File: src/rtl/score_keeper.sv
// score_keeper: Pong match controller - scores, post-point freeze, win detect and winner blink
module score_keeper #(
  parameter int WIN_SCORE    = 9,
  parameter int PAUSE_FRAMES = 60,
  parameter int BLINK_FRAMES = 30
) (
  input  logic       clk,
  input  logic       reset,
  input  logic       frame_tick,
  input  logic       start,
  input  logic       point_left,
  input  logic       point_right,
  output logic [3:0] score_left,
  output logic [3:0] score_right,
  output logic       show_left,
  output logic       show_right,
  output logic       play_en,
  output logic       serve_dir,
  output logic       game_over,
  output logic       winner
);
  localparam logic [3:0] WIN = 4'(WIN_SCORE);
  localparam logic [7:0] PF  = 8'(PAUSE_FRAMES);
  localparam logic [7:0] BF  = 8'(BLINK_FRAMES);
  typedef enum logic [1:0] {IDLE, PLAY, PAUSE, OVER} state_t;
  state_t state, state_d;
  logic [3:0] sl_d, sr_d;
  logic [7:0] pcnt, pcnt_d, bcnt, bcnt_d;
  logic blink, blink_d, start_q, serve_d, win_d;
  always_ff @(posedge clk or posedge reset) begin
    if (reset) begin
      state       <= IDLE;
      score_left  <= '0;
      score_right <= '0;
      pcnt        <= '0;
      bcnt        <= '0;
      blink       <= 1'b1;
      start_q     <= 1'b0;
      serve_dir   <= 1'b0;
      winner      <= 1'b0;
      play_en     <= 1'b0;
      game_over   <= 1'b0;
      show_left   <= 1'b1;
      show_right  <= 1'b1;
    end else begin
      state       <= state_d;
      score_left  <= sl_d;
      score_right <= sr_d;
      pcnt        <= pcnt_d;
      bcnt        <= bcnt_d;
      blink       <= blink_d;
      start_q     <= start;
      serve_dir   <= serve_d;
      winner      <= win_d;
      play_en     <= state_d == PLAY;
      game_over   <= state_d == OVER;
      show_left   <= !(state_d == OVER && !win_d) || blink_d;
      show_right  <= !(state_d == OVER && win_d) || blink_d;
    end
  end
  always_comb begin
    state_d = state;
    sl_d    = score_left;
    sr_d    = score_right;
    pcnt_d  = pcnt;
    bcnt_d  = bcnt;
    blink_d = blink;
    serve_d = serve_dir;
    win_d   = winner;
    unique case (state)
      IDLE: begin
        sl_d    = '0;
        sr_d    = '0;
        win_d   = 1'b0;
        blink_d = 1'b1;
        if (start) state_d = PLAY;
      end
      PLAY: begin
        if (point_left && point_right) begin
          state_d = PAUSE;
          pcnt_d  = PF;
        end else if (point_left || point_right) begin
          sl_d    = point_left && score_left < WIN ? score_left + 4'd1 : score_left;
          sr_d    = point_right && score_right < WIN ? score_right + 4'd1 : score_right;
          serve_d = point_left;
          pcnt_d  = PF;
          state_d = PAUSE;
          if (sl_d == WIN || sr_d == WIN) begin
            state_d = OVER;
            win_d   = point_right;
            bcnt_d  = BF;
            blink_d = 1'b1;
          end
        end
      end
      PAUSE: begin
        if (frame_tick) begin
          pcnt_d = pcnt - {7'd0, pcnt != 8'd0};
          if (pcnt <= 8'd1) state_d = PLAY;
        end
      end
      OVER: begin
        // edge-qualified so a start held since the winning point cannot restart
        if (start && !start_q) begin
          state_d = IDLE;
          sl_d    = '0;
          sr_d    = '0;
          win_d   = 1'b0;
          blink_d = 1'b1;
          bcnt_d  = '0;
        end else if (frame_tick) begin
          bcnt_d  = bcnt <= 8'd1 ? BF : bcnt - 8'd1;
          blink_d = bcnt <= 8'd1 ? !blink : blink;
        end
      end
      default: state_d = IDLE;
    endcase
  end
endmodule

File: config.mk
export PLATFORM = asap7
export DESIGN_NAME = score_keeper
export DESIGN_NICKNAME = d
export VERILOG_FILES = /design/src/rtl/score_keeper.sv
export SDC_FILE = /design/constraint.sdc
export NUM_CORES = 1
export LEC_CHECK = 0
export BUFFER_PORTS_ARGS = -buffer_cell BUFx4_ASAP7_75t_R
export CORE_MARGIN = 1
export CORE_UTILIZATION = 40
export CORNER = BC
export DETAILED_ROUTE_END_ITERATION = 16
export PLACE_DENSITY_LB_ADDON = 0.08
export REMOVE_ABC_BUFFERS = 1
export SLEW_MARGIN = 20
export SYNTH_ARGS = -nofsm -noshare
export SYNTH_HDL_FRONTEND = slang
export SYNTH_SLANG_ARGS = --single-unit
export TNS_END_PERCENT = 50
File: constraint.sdc
# times in ps, capacitances in fF
create_clock -name clk -period 210 [get_ports clk]
set_input_delay 10.5 -clock clk [delete_from_list [all_inputs] [get_ports clk]]
set_output_delay 10.5 -clock clk [all_outputs]
set_load 2 [all_outputs]
Word level (Yosys, flattened, before mapping)
Index checks and enable logic that the tools add are counted.
{ "totals": {"reg_bits": 34, "out_inout_bits": 14} }
{ "classes": {"add_sub_neg": 4, "magnitude_cmp": 4, "n_eq_ne": 14, "muxes": 40, "bitwise": 1, "n_reduce_logical": 24} }
{ "ops": {"columns": ["op", "n"], "rows": [
  ["$mux 8", 9],
  ["$pmux 8 s2", 2],
  ["$mux 4", 7],
  ["$pmux 4 s3", 2],
  ["$le 8x1->1 const B", 2],
  ["$mux 2", 6],
  ["$mux 1", 11],
  ["$ne 2x2->1 const B", 5],
  ["$add 4x1->4 const B", 2],
  ["$eq 4x4->1 const B", 2],
  ["$lt 4x4->1 const B", 2],
  ["$pmux 2 s4", 1],
  ["$reduce_bool 8->1", 1],
  ["$sub 8x1->8", 1],
  ["$sub 8x1->8 const B", 1],
  ["$eq 2x2->1 const B", 3],
  ["$logic_and 1x1->1", 6],
  ["$ne 3x3->1 const B", 2],
  ["$pmux 1 s3", 2],
  ["$reduce_and 3->1", 2],
  ["$logic_not 1->1", 5],
  ["$reduce_and 5->1", 1],
  ["$eq 2x1->1 const B", 2],
  ["$logic_or 1x1->1", 4],
  ["5 further kinds", 6]
]} }

Depth between registers and ports, before layout
Gate-level depths: netlist (run 1).
{ "logic_depth": {"ltp_word": 13, "ltp_mapped": 7} }

Worst setup path after synthesis (run 1)
No wires, ideal clock.
{ "synth_timing": {"path_kind": "register -> register", "start": "register score_left[2]", "end": "register bcnt[7]", "setup_ps": 14.8, "t_arrival_ps": 179.0, "setup_slack_ps": 16.3, "stages_incl_launch_ff": 8, "path_buffers": 1, "synth_period_minus_slack_ps": 193.7, "path_cell_list": "DFFASRHQNx1 AND2x4 OA211x2 OA211x2 OR2x2 BUFx6f NAND2x2 AND3x2"} }
{ "synth_via": {"elab_chain_cells": 7} }
{ "synth_lines": {"columns": ["item", "line", "source"], "rows": [
  ["from (decl)", "13", "output logic [3:0] score_left,"],
  ["from (signal assigned)", "47", "score_left <= sl_d;"],
  ["$lt 4x4->1", "83", "sl_d = point_left && score_left < WIN ? score_left + 4'd1 : score_left;"],
  ["$logic_and 1x1->1", "83", null],
  ["$mux 4 *", "83", null],
  ["$eq 4x4->1 *", "88", "if (sl_d == WIN || sr_d == WIN) begin"],
  ["$logic_or 1x1->1 *", "88", null],
  ["$ne 2x2->1 (no line) *", null, null],
  ["$reduce_and 5->1 (no line) *", null, null],
  ["to (signal assigned)", "50", "bcnt <= bcnt_d;"],
  ["to (decl)", "28", "logic [7:0] pcnt, pcnt_d, bcnt, bcnt_d;"]
]} }
Mark *: on every way between the ends. The rest lies on a longest branch, timed or not.
A chain may end at the register's enable or synchronous reset.

Final worst setup path (run 1)
{ "layout_timing": {"start": "register score_right[2]", "end": "register bcnt[7]"} }
{ "layout_via": {"elab_chain_cells": 7} }
{ "layout_lines": {"columns": ["item", "line", "source"], "rows": [
  ["from (decl)", "14", "output logic [3:0] score_right,"],
  ["from (signal assigned)", "48", "score_right <= sr_d;"],
  ["$lt 4x4->1", "84", "sr_d = point_right && score_right < WIN ? score_right + 4'd1 : score_right;"],
  ["$logic_and 1x1->1", "84", null],
  ["$mux 4 *", "84", null],
  ["$eq 4x4->1 *", "88", null],
  ["$logic_or 1x1->1 *", "88", null],
  ["$ne 2x2->1 (no line) *", null, null],
  ["$reduce_and 5->1 (no line) *", null, null]
]} }
Marks and branches as above.

==> flow_metrics.tcl, run 1 <==
set metrics [dict create \
    synth.distinct_cells 40 \
    run_status "finished, final reports clean" \
    hold_path_end "blink$_DFF_PP1_" \
    period_minus_slack_ps 201 \
    p_per_area_mw_per_mm2 29400 \
    cts_resized 0 \
    portBuffers 19 \
    power.total_w 0.00108 \
    dpl.hpwl_um 405 \
    grt_pass1_wl_um 846 \
    synthesis.area_um2 30.0 \
    root_buffer "BUFx2" \
    ios 20 \
    hold_path_startpoint "frame_tick" \
    max_slew_margin 0.800 \
    drt_iter0_drc 56 \
    setup_viol 0 \
    gp_routability_congestion 0.557 \
    drt-pass1-iter-count 3 \
    crit_path_end_kind "flip-flop" \
    syn_inst 209 \
    cts_setup_buffers 0 \
    clock_latency_ps 38 \
    rr_worst_depth 6 \
    ys_seq_elements 34 \
    syn_area_per_cell_um2 0.144 \
    drv_slew 0 \
    post_route_cells_drive_above_1_share 0.373 \
    cts_num_sinks 34 \
    path_max_fanout 7 \
    n_antenna_cell 0 \
    yosysSeqAreaShare 0.429 \
    leakage_nw 19.9 \
    min_path_type "in2reg" \
    area_growth_pct 22.4 \
    routed_via_density 5.96 \
    layout_common_cells "34 x DFFASRHQNx1, 34 x TIEHIx1, 26 x INVx1, 19 x BUFx4" \
    grt_usage 0.0585 \
    tns_ps 0 \
    grt_pass1_vias 1842 \
    cts_htree_levels 2 \
    drtAntennaViolNets 0 \
    finalWirelength_um 517 \
    max_freq_mhz 4980 \
    drc 0 \
    worst_slack_ps 9.35 \
    grt_overflow_total 0 \
    r2r_end "bcnt[7]$_DFFE_PP0P_" \
    hold_buffers 5 \
    num_vias 2033 \
    fp.dieW_um 10.7 \
    clk_pin_slew_ps 22 \
    holdPathStages 3 \
    cts_tree "built" \
    die_y_um 10.7 \
    die_area_um2 114 \
    critPathLaunchType "flip-flop" \
    required_ps 235 \
    drv_cap 0 \
    synth_warnings 1 \
    pre_cts_slack_ps 12.8 \
    arrival_ps 226 \
    rsz0062_at_grt "no" \
    nets 284 \
    r2r-start "score_right[2]$_DFFE_PP0P_" \
    worstMarginPinSlew_ps 64.0 \
    routedWlPerCell_um 1.52 \
    rows 31 \
    fin_crit_sh 0.955 \
    grt_max_degree 16 \
    vdd_drop_max_mv 6.52 \
    initial_core_util 0.416 \
    r2r_slack_ps 9 \
    coreArea_um2 72.3 \
    final_hold_viol_count 0 \
    crit_type "reg2reg" \
    final.setup_skew_ps 3.54 \
    clockBufferDepth 2 \
    cts_buffers 5 \
]
-- per-stage QoR --
stage                      util  hold WS (ps)  instance area (um2)  std cells
after floorplan               -         0.528                 30.7        235
after global placement    0.491          19.8                 35.5        327
after detailed placement  0.491          19.7                 35.5        327
after CTS                 0.508         0.811                 36.7        340
after global routing      0.509          3.49                 36.8        341
final                     0.509          5.74                 36.8        341
-- critical path, stage by stage, from the launching register on --
cell and delay, ps:
DFFASRHQNx1 52, AND2x2 20, OA211x2 28, OA211x2 26
OR2x2 29, NAND2x2 13, AND3x2 20
-- worst max path at each step --
| stage | startpoint | to | depth (start not counted) |
|---|---|---|---|
| CTS | score_right[2]$_DFFE_PP0P_ | bcnt[7]$_DFFE_PP0P_ | 6 |
| global placement | score_right[2]$_DFFE_PP0P_ | bcnt[7]$_DFFE_PP0P_ | 6 |
| floorplan | state[0]$_DFF_PP0_ | pcnt[2]$_DFFE_PP0P_ | 6 |
| global route | score_right[2]$_DFFE_PP0P_ | bcnt[7]$_DFFE_PP0P_ | 6 |
| finish | score_right[2]$_DFFE_PP0P_ | bcnt[7]$_DFFE_PP0P_ | 6 |
| detailed placement | score_left[2]$_DFFE_PP0P_ | bcnt[7]$_DFFE_PP0P_ | 6 |
-- synthesized netlist by cell type --
library cell | number | area, um2
OAI21x1 | 7 | 0.816
AO21x1 | 12 | 1.05
INVx2 | 2 | 0.117
DFFASRHQNx1 | 34 | 12.9
AO21x2 | 1 | 0.102
AND3x4 | 1 | 0.204
AO221x1 | 2 | 0.292
AND5x1 | 1 | 0.117
INVx4 | 1 | 0.0875
NOR2x1 | 9 | 0.787
BUFx2 | 2 | 0.146
AO32x1 | 1 | 0.117
AND4x1 | 11 | 1.12
OR4x1 | 1 | 0.102
AND3x2 | 1 | 0.102
AND2x4 | 2 | 0.292
OA22x2 | 1 | 0.146
OR5x1 | 2 | 0.233
OR3x1 | 5 | 0.437
OA21x2 | 11 | 1.12
INVx1 | 26 | 1.14
XNOR2x1 | 2 | 0.350
INVx3 | 1 | 0.0729
NAND3x1 | 2 | 0.321
XOR2x2 | 4 | 0.642
OR2x2 | 6 | 0.525
BUFx6f | 3 | 0.437
AOI22x1 | 3 | 0.437
OAI22x1 | 1 | 0.146
TIEHIx1 | 1 | 0.0437
AND3x1 | 10 | 0.875
OA211x2 | 7 | 0.816
NAND2x1 | 7 | 0.612
NOR2x2 | 1 | 0.146
AND2x2 | 12 | 1.05
NAND2x2 | 2 | 0.292
INVx8 | 1 | 0.146
XNOR2x2 | 6 | 0.962
BUFx3 | 2 | 0.175
AOI21x1 | 5 | 0.583
-- cells by family after synthesis --
kind of cell	share of synthesized area
buf+inv	0.0771
simple gates	0.240
flops	0.429
compound gates	0.187
other cells	0.00146
xor+xnor	0.0650
-- routing by layer --
metal | vias up | wire (um) | GRT usage
M1 | 810 | - | -
M2 | 1128 | 228 | 0.144
M3 | 84 | 235 | 0.107
M4 | 11 | 42 | 0.0224
M5 | 0 | 10 | 0.0146
M6 | 0 | 0 | 0
M7 | - | 0 | 0
-- power by group --
group | leakage [nW] | total, W | internal (W) | switching [W]
registers | 3.83 | 0.000333 | 0.000275 | 0.0000578
clock network | 0.641 | 0.000172 | 0.0000914 | 0.0000809
logic | 15.4 | 0.000577 | 0.000280 | 0.000297
-- layout make-up --
| type | instances | area (um2) |
|---|---|---|
| fill | 390 | 35.5 |
| multi-input combinational | 136 | 14.8 |
| timing repair buffer | 36 | 3.40 |
| tie | 34 | 1.49 |
| sequential | 34 | 12.9 |
| tap | 62 | 1.81 |
| clock buffer | 8 | 0.846 |
| inverter | 31 | 1.56 |
-- sequential cells by signal, summed over array words and instances, names as in the netlist, 2 cells and up --
name and flops:
score_right 4, state 2, bcnt 8, score_left 4, pcnt 8
Note: power is estimated with default switching activity, not from simulation.
==> inputs of run 2 (changes only) <==
--- a/config.mk
+++ b/config.mk
@@ -6,7 +6,7 @@
 export NUM_CORES = 1
 export LEC_CHECK = 0
 export BUFFER_PORTS_ARGS = -buffer_cell BUFx4_ASAP7_75t_R
-export CORE_MARGIN = 1
+export CORE_MARGIN = 1.2
 export CORE_UTILIZATION = 40
 export CORNER = BC
 export DETAILED_ROUTE_END_ITERATION = 16
==> constraint.sdc (replaced) <==
# times in ps, capacitances in fF
create_clock -name clk -period 210 [get_ports clk]
set_input_delay 63 -clock clk [delete_from_list [all_inputs] [get_ports clk]]
set_output_delay 63 -clock clk [all_outputs]
set_load 2 [all_outputs]
==> run 2 against run 1 <==
Compared with the run above: clock skew up 0.12 ps; wire length increased by 8.9%; global-route usage is essentially flat; register-to-register slack better by 4 ps; cell count grew 2.6%; worst hold slack better by 35 ps; total power grew 1.4%; design area grew 2.3%; clock power is 24% lower; combinational power rose by 11%; sequential power is 1% lower; largest cell class unchanged; largest power group unchanged.
==> flow_metrics.tcl, run 2 (synthesized netlist as in run 1, its figures left out) <==
set metrics [dict create \
    grt_pass1_vias 2002 \
    grt_max_degree 35 \
    drv_slew 0 \
    fp.dieW_um 11.1 \
    area_growth_pct 25.3 \
    period_minus_slack_ps 197 \
    worstMarginPinSlew_ps 54.1 \
    vdd_drop_max_mv 5.18 \
    clock_latency_ps 38 \
    p_per_area_mw_per_mm2 29100 \
    max_slew_margin 0.831 \
    routedWlPerCell_um 1.61 \
    final.setup_skew_ps 3.66 \
    grt_usage 0.0589 \
    reg_top3 "bcnt (8), pcnt (8)" \
    cts_tree "built" \
    initial_core_util 0.418 \
    fin_util 0.524 \
    grt_overflow_total 0 \
    portBuffers 19 \
    dpl.hpwl_um 439 \
    routed_via_density 6.09 \
    cts_buffers 5 \
    rows 31 \
    drt-pass1-iter-count 3 \
    tns_ps 0 \
    cts_setup_buffers 0 \
    drt_iter0_drc 71 \
    r2r-start "score_left[2]$_DFFE_PP0P_" \
    crit_type "reg2reg" \
    required_ps 235 \
    cts_resized 0 \
    r2r_end "bcnt[7]$_DFFE_PP0P_" \
    root_buffer "BUFx2" \
    rsz0062_at_grt "no" \
    hold_path_end "pcnt[7]$_DFFE_PP0P_" \
    drv_cap 0 \
    hold_path_startpoint "pcnt[7]$_DFFE_PP0P_" \
    finalWirelength_um 563 \
    fin_crit_sh 0.938 \
    coreArea_um2 71.9 \
    cts_num_sinks 34 \
    r2r_slack_ps 13 \
    cts_htree_levels 2 \
    gp_routability_congestion 0.562 \
    drtAntennaViolNets 0 \
    die_y_um 11.1 \
    nets 295 \
    ios 20 \
    max_freq_mhz 5080 \
    n_antenna_cell 0 \
    layout_common_cells "34 x DFFASRHQNx1, 34 x TIEHIx1, 26 x INVx1, 25 x BUFx3, 19 x BUFx4" \
    run_status "finished, final reports clean" \
    crit_path_end_kind "flip-flop" \
    leakage_nw 20.9 \
    setup_viol 0 \
    path_max_fanout 5 \
    clk_pin_slew_ps 22 \
    num_vias 2132 \
    die_area_um2 122 \
    holdPathStages 1 \
    hold_buffers 0 \
    final_hold_viol_count 0 \
    rr_worst_depth 6 \
    critPathLaunchType "flip-flop" \
    clockBufferDepth 2 \
    drc 0 \
    arrival_ps 222 \
    grt_pass1_wl_um 935 \
    min_path_type "reg2reg" \
    post_route_cells_drive_above_1_share 0.392 \
]
## run 2: cell count changes in the layout (fill, tap and decap cells not counted), sizes merged
cell and change:
BUF +9
## run 2: per-stage QoR
| stage | hold WS (ps) | power [W] | std cells | area [um2] | worst slack, ps |
|---|---|---|---|---|---|
| floorplan | 38.5 | 0.000786 | 235 | 30.7 | -0.555 |
| global placement | 40.6 | 0.000973 | 344 | 37.1 | 3.63 |
| detailed placement | 40.6 | 0.000974 | 344 | 37.1 | 3.33 |
| CTS | 41.5 | 0.00110 | 350 | 37.6 | 13.7 |
| global route | 41.0 | 0.00114 | 350 | 37.6 | 8.41 |
| finish | 41.1 | 0.00110 | 350 | 37.6 | 13.1 |
## run 2: how the worst max path moves through the flow
stage                                         start                   to  slack (ps)  cells after the start
after global placement                        start  bcnt[7]$_DFFE_PP0P_           4                      7
after detailed placement                point_right  bcnt[4]$_DFFE_PP0P_           3                      7
after global routing             state[1]$_DFF_PP0_  pcnt[5]$_DFFE_PP0P_           8                      6
after floorplan                  state[0]$_DFF_PP0_  pcnt[2]$_DFFE_PP0P_        -0.6                      6
final                     score_left[2]$_DFFE_PP0P_  bcnt[7]$_DFFE_PP0P_          13                      6
after CTS                 score_left[2]$_DFFE_PP0P_  bcnt[7]$_DFFE_PP0P_          14                      6
## run 2: final cells by class
class / count / area [um2]
sequential: 34 / 12.9
multi-input combinational: 136 / 14.8
fill: 389 / 34.2
timing repair buffer: 47 / 4.56
clock buffer: 6 / 0.539
tap: 62 / 1.81
inverter: 31 / 1.56
tie: 34 / 1.49
## run 2: critical path, cell delays in order, from the launching register on
cell,delay [ps]
DFFASRHQNx1,53
AND2x4,20
OA211x2,28
OA211x2,26
OR2x2,26
NAND2x2,11
AND3x2,20
## run 2: metal layers
| layer | share of wire | wire length [um] | global-route usage |
|---|---|---|---|
| M7 | 0 | 0 | 0 |
| M6 | 0 | 0 | 0 |
| M5 | 0.018 | 10 | 0.0149 |
| M4 | 0.064 | 36 | 0.0242 |
| M3 | 0.49 | 275 | 0.116 |
| M2 | 0.43 | 241 | 0.133 |
## run 2: report_power, final
group          internal (W)  total [W]  switching [W]
logic              0.000321   0.000638       0.000317
registers          0.000275   0.000329      0.0000541
clock network     0.0000536   0.000130      0.0000769
==> inputs of run 3 (changes only) <==
--- a/config.mk
+++ b/config.mk
@@ -9,6 +9,7 @@
 export CORE_MARGIN = 1.2
 export CORE_UTILIZATION = 40
 export CORNER = BC
+export CTS_BUF_LIST = BUFx4_ASAP7_75t_R
 export DETAILED_ROUTE_END_ITERATION = 16
 export PLACE_DENSITY_LB_ADDON = 0.08
 export REMOVE_ABC_BUFFERS = 1
==> run 3 against run 2 <==
Compared with the run above: sequential share of layout area hardly changed; wire length decreased by 1.1%; highest routed layer unchanged; die area is the same; critical path type unchanged; first-iteration DRC count shrank 1.4%.
==> flow_metrics.tcl, run 3 (synthesized netlist as in run 1, its figures left out) <==
set metrics [dict create \
    max_freq_mhz 5090 \
    root_buffer "BUFx4" \
    r2r-start "score_left[2]$_DFFE_PP0P_" \
    drv_cap 0 \
    final_hold_viol_count 0 \
    min_path_type "reg2reg" \
    grt_usage 0.0584 \
    die_y_um 11.1 \
    coreArea_um2 71.9 \
    nets 295 \
    run_status "finished, final reports clean" \
    gp_routability_congestion 0.562 \
    ios 20 \
    r2r_slack_ps 13 \
    hold_buffers 0 \
    initial_core_util 0.418 \
    final.setup_skew_ps 2.66 \
    grt_util_m3 0.117 \
    cts_setup_buffers 0 \
    use_m4 0.0232 \
    portBuffers 19 \
    cts_tree "built" \
    die_area_um2 122 \
    setup_viol 0 \
    cts_buffers 5 \
    grt_pass1_vias 2015 \
    worst_slack_ps 13.4 \
    layout_common_cells "34 x DFFASRHQNx1, 34 x TIEHIx1, 26 x INVx1, 25 x BUFx3, 24 x BUFx4" \
    hold_path_end "pcnt[7]$_DFFE_PP0P_" \
    crit_path_end_kind "flip-flop" \
    required_ps 237 \
    max_slew_margin 0.831 \
    arrival_ps 223 \
    busiest_layer "M2" \
    num_vias 2096 \
    fp.dieW_um 11.1 \
    crit_type "reg2reg" \
    r2r_end "bcnt[7]$_DFFE_PP0P_" \
    routedWlPerCell_um 1.59 \
    clockBufferDepth 2 \
    worstMarginPinSlew_ps 54.2 \
    drtAntennaViolNets 0 \
    rr_worst_depth 6 \
    drv_slew 0 \
    reg_top3 "bcnt (8), pcnt (8)" \
    p_per_area_mw_per_mm2 29300 \
    drt_iter0_drc 70 \
    grt_use_m2 0.132 \
    rsz0062_at_grt "no" \
    path_max_fanout 5 \
    post_route_cells_drive_above_1_share 0.392 \
    critPathLaunchType "flip-flop" \
    grt_overflow_total 0 \
    holdPathStages 1 \
    rows 31 \
    tns_ps 0 \
    pre_cts_slack_ps 3.33 \
    period_minus_slack_ps 197 \
    clk_pin_slew_ps 16 \
    cts_num_sinks 34 \
    n_antenna_cell 0 \
    routed_via_density 5.99 \
    leakage_nw 21.0 \
    finalWirelength_um 557 \
    drc 0 \
    vdd_drop_max_mv 6.29 \
    grt_max_degree 35 \
    clock_latency_ps 41 \
    drt-pass1-iter-count 3 \
    fin_crit_sh 0.936 \
    cts_htree_levels 2 \
    grt_pass1_wl_um 935 \
    hold_path_startpoint "pcnt[7]$_DFFE_PP0P_" \
    cts_resized 0 \
    area_growth_pct 25.4 \
    dpl.hpwl_um 439 \
]
==> run 3: cell types whose count changed in the layout (fill, tap and decap cells not counted), sizes merged <==
cell,delta
BUF,-1
INV,+1
==> run 3: area by class of cell <==
| class | count | area (um2) |
|---|---|---|
| fillers | 386 | 34.2 |
| multi-input cells | 136 | 14.8 |
| flip-flops and latches | 34 | 12.9 |
| repair buffers | 47 | 4.56 |
| well taps | 62 | 1.81 |
| inverters | 31 | 1.56 |
| tie cells | 34 | 1.49 |
| clock buffers | 5 | 0.510 |
| clock inverters | 1 | 0.0583 |
==> run 3: worst max-delay path by stage <==
stage	start	end	slack, ps	depth (start not counted)
floorplan	state[0]$_DFF_PP0_	pcnt[2]$_DFFE_PP0P_	-0.6	6
global placement	start	bcnt[7]$_DFFE_PP0P_	4	7
detailed placement	point_right	bcnt[4]$_DFFE_PP0P_	3	7
CTS	score_left[0]$_DFFE_PP0P_	score_left[0]	13	2
global route	state[1]$_DFF_PP0_	pcnt[5]$_DFFE_PP0P_	9	6
finish	score_left[2]$_DFFE_PP0P_	bcnt[7]$_DFFE_PP0P_	13	6
==> run 3: metal layers <==
metal  wire length, um  part of all wire
M6                   0                 0
M7                   0                 0
M5                   9             0.016
M2                 237              0.43
M4                  37             0.066
M3                 272              0.49
==> run 3: power by group <==
part / internal, W / switching (W)
combinational: 0.000321 / 0.000316
sequential: 0.000276 / 0.0000540
clock: 0.0000587 / 0.0000770
==> run 3: stage by stage <==
stage	power, W	instances	cell area (um2)	hold WS (ps)	util
floorplan	0.000786	235	30.7	38.5	-
global placement	0.000973	344	37.1	40.6	0.516
detailed placement	0.000974	344	37.1	40.6	0.516
CTS	0.00111	350	37.7	41.2	0.524
global route	0.00115	350	37.7	40.9	0.524
finish	0.00110	350	37.7	41.3	0.524
==> run 3: critical path, cell delays in order (launching register included) <==
cell	delay, ps
DFFASRHQNx1	51
AND2x4	19
OA211x2	28
OA211x2	26
OR2x2	26
NAND2x2	11
AND3x2	20
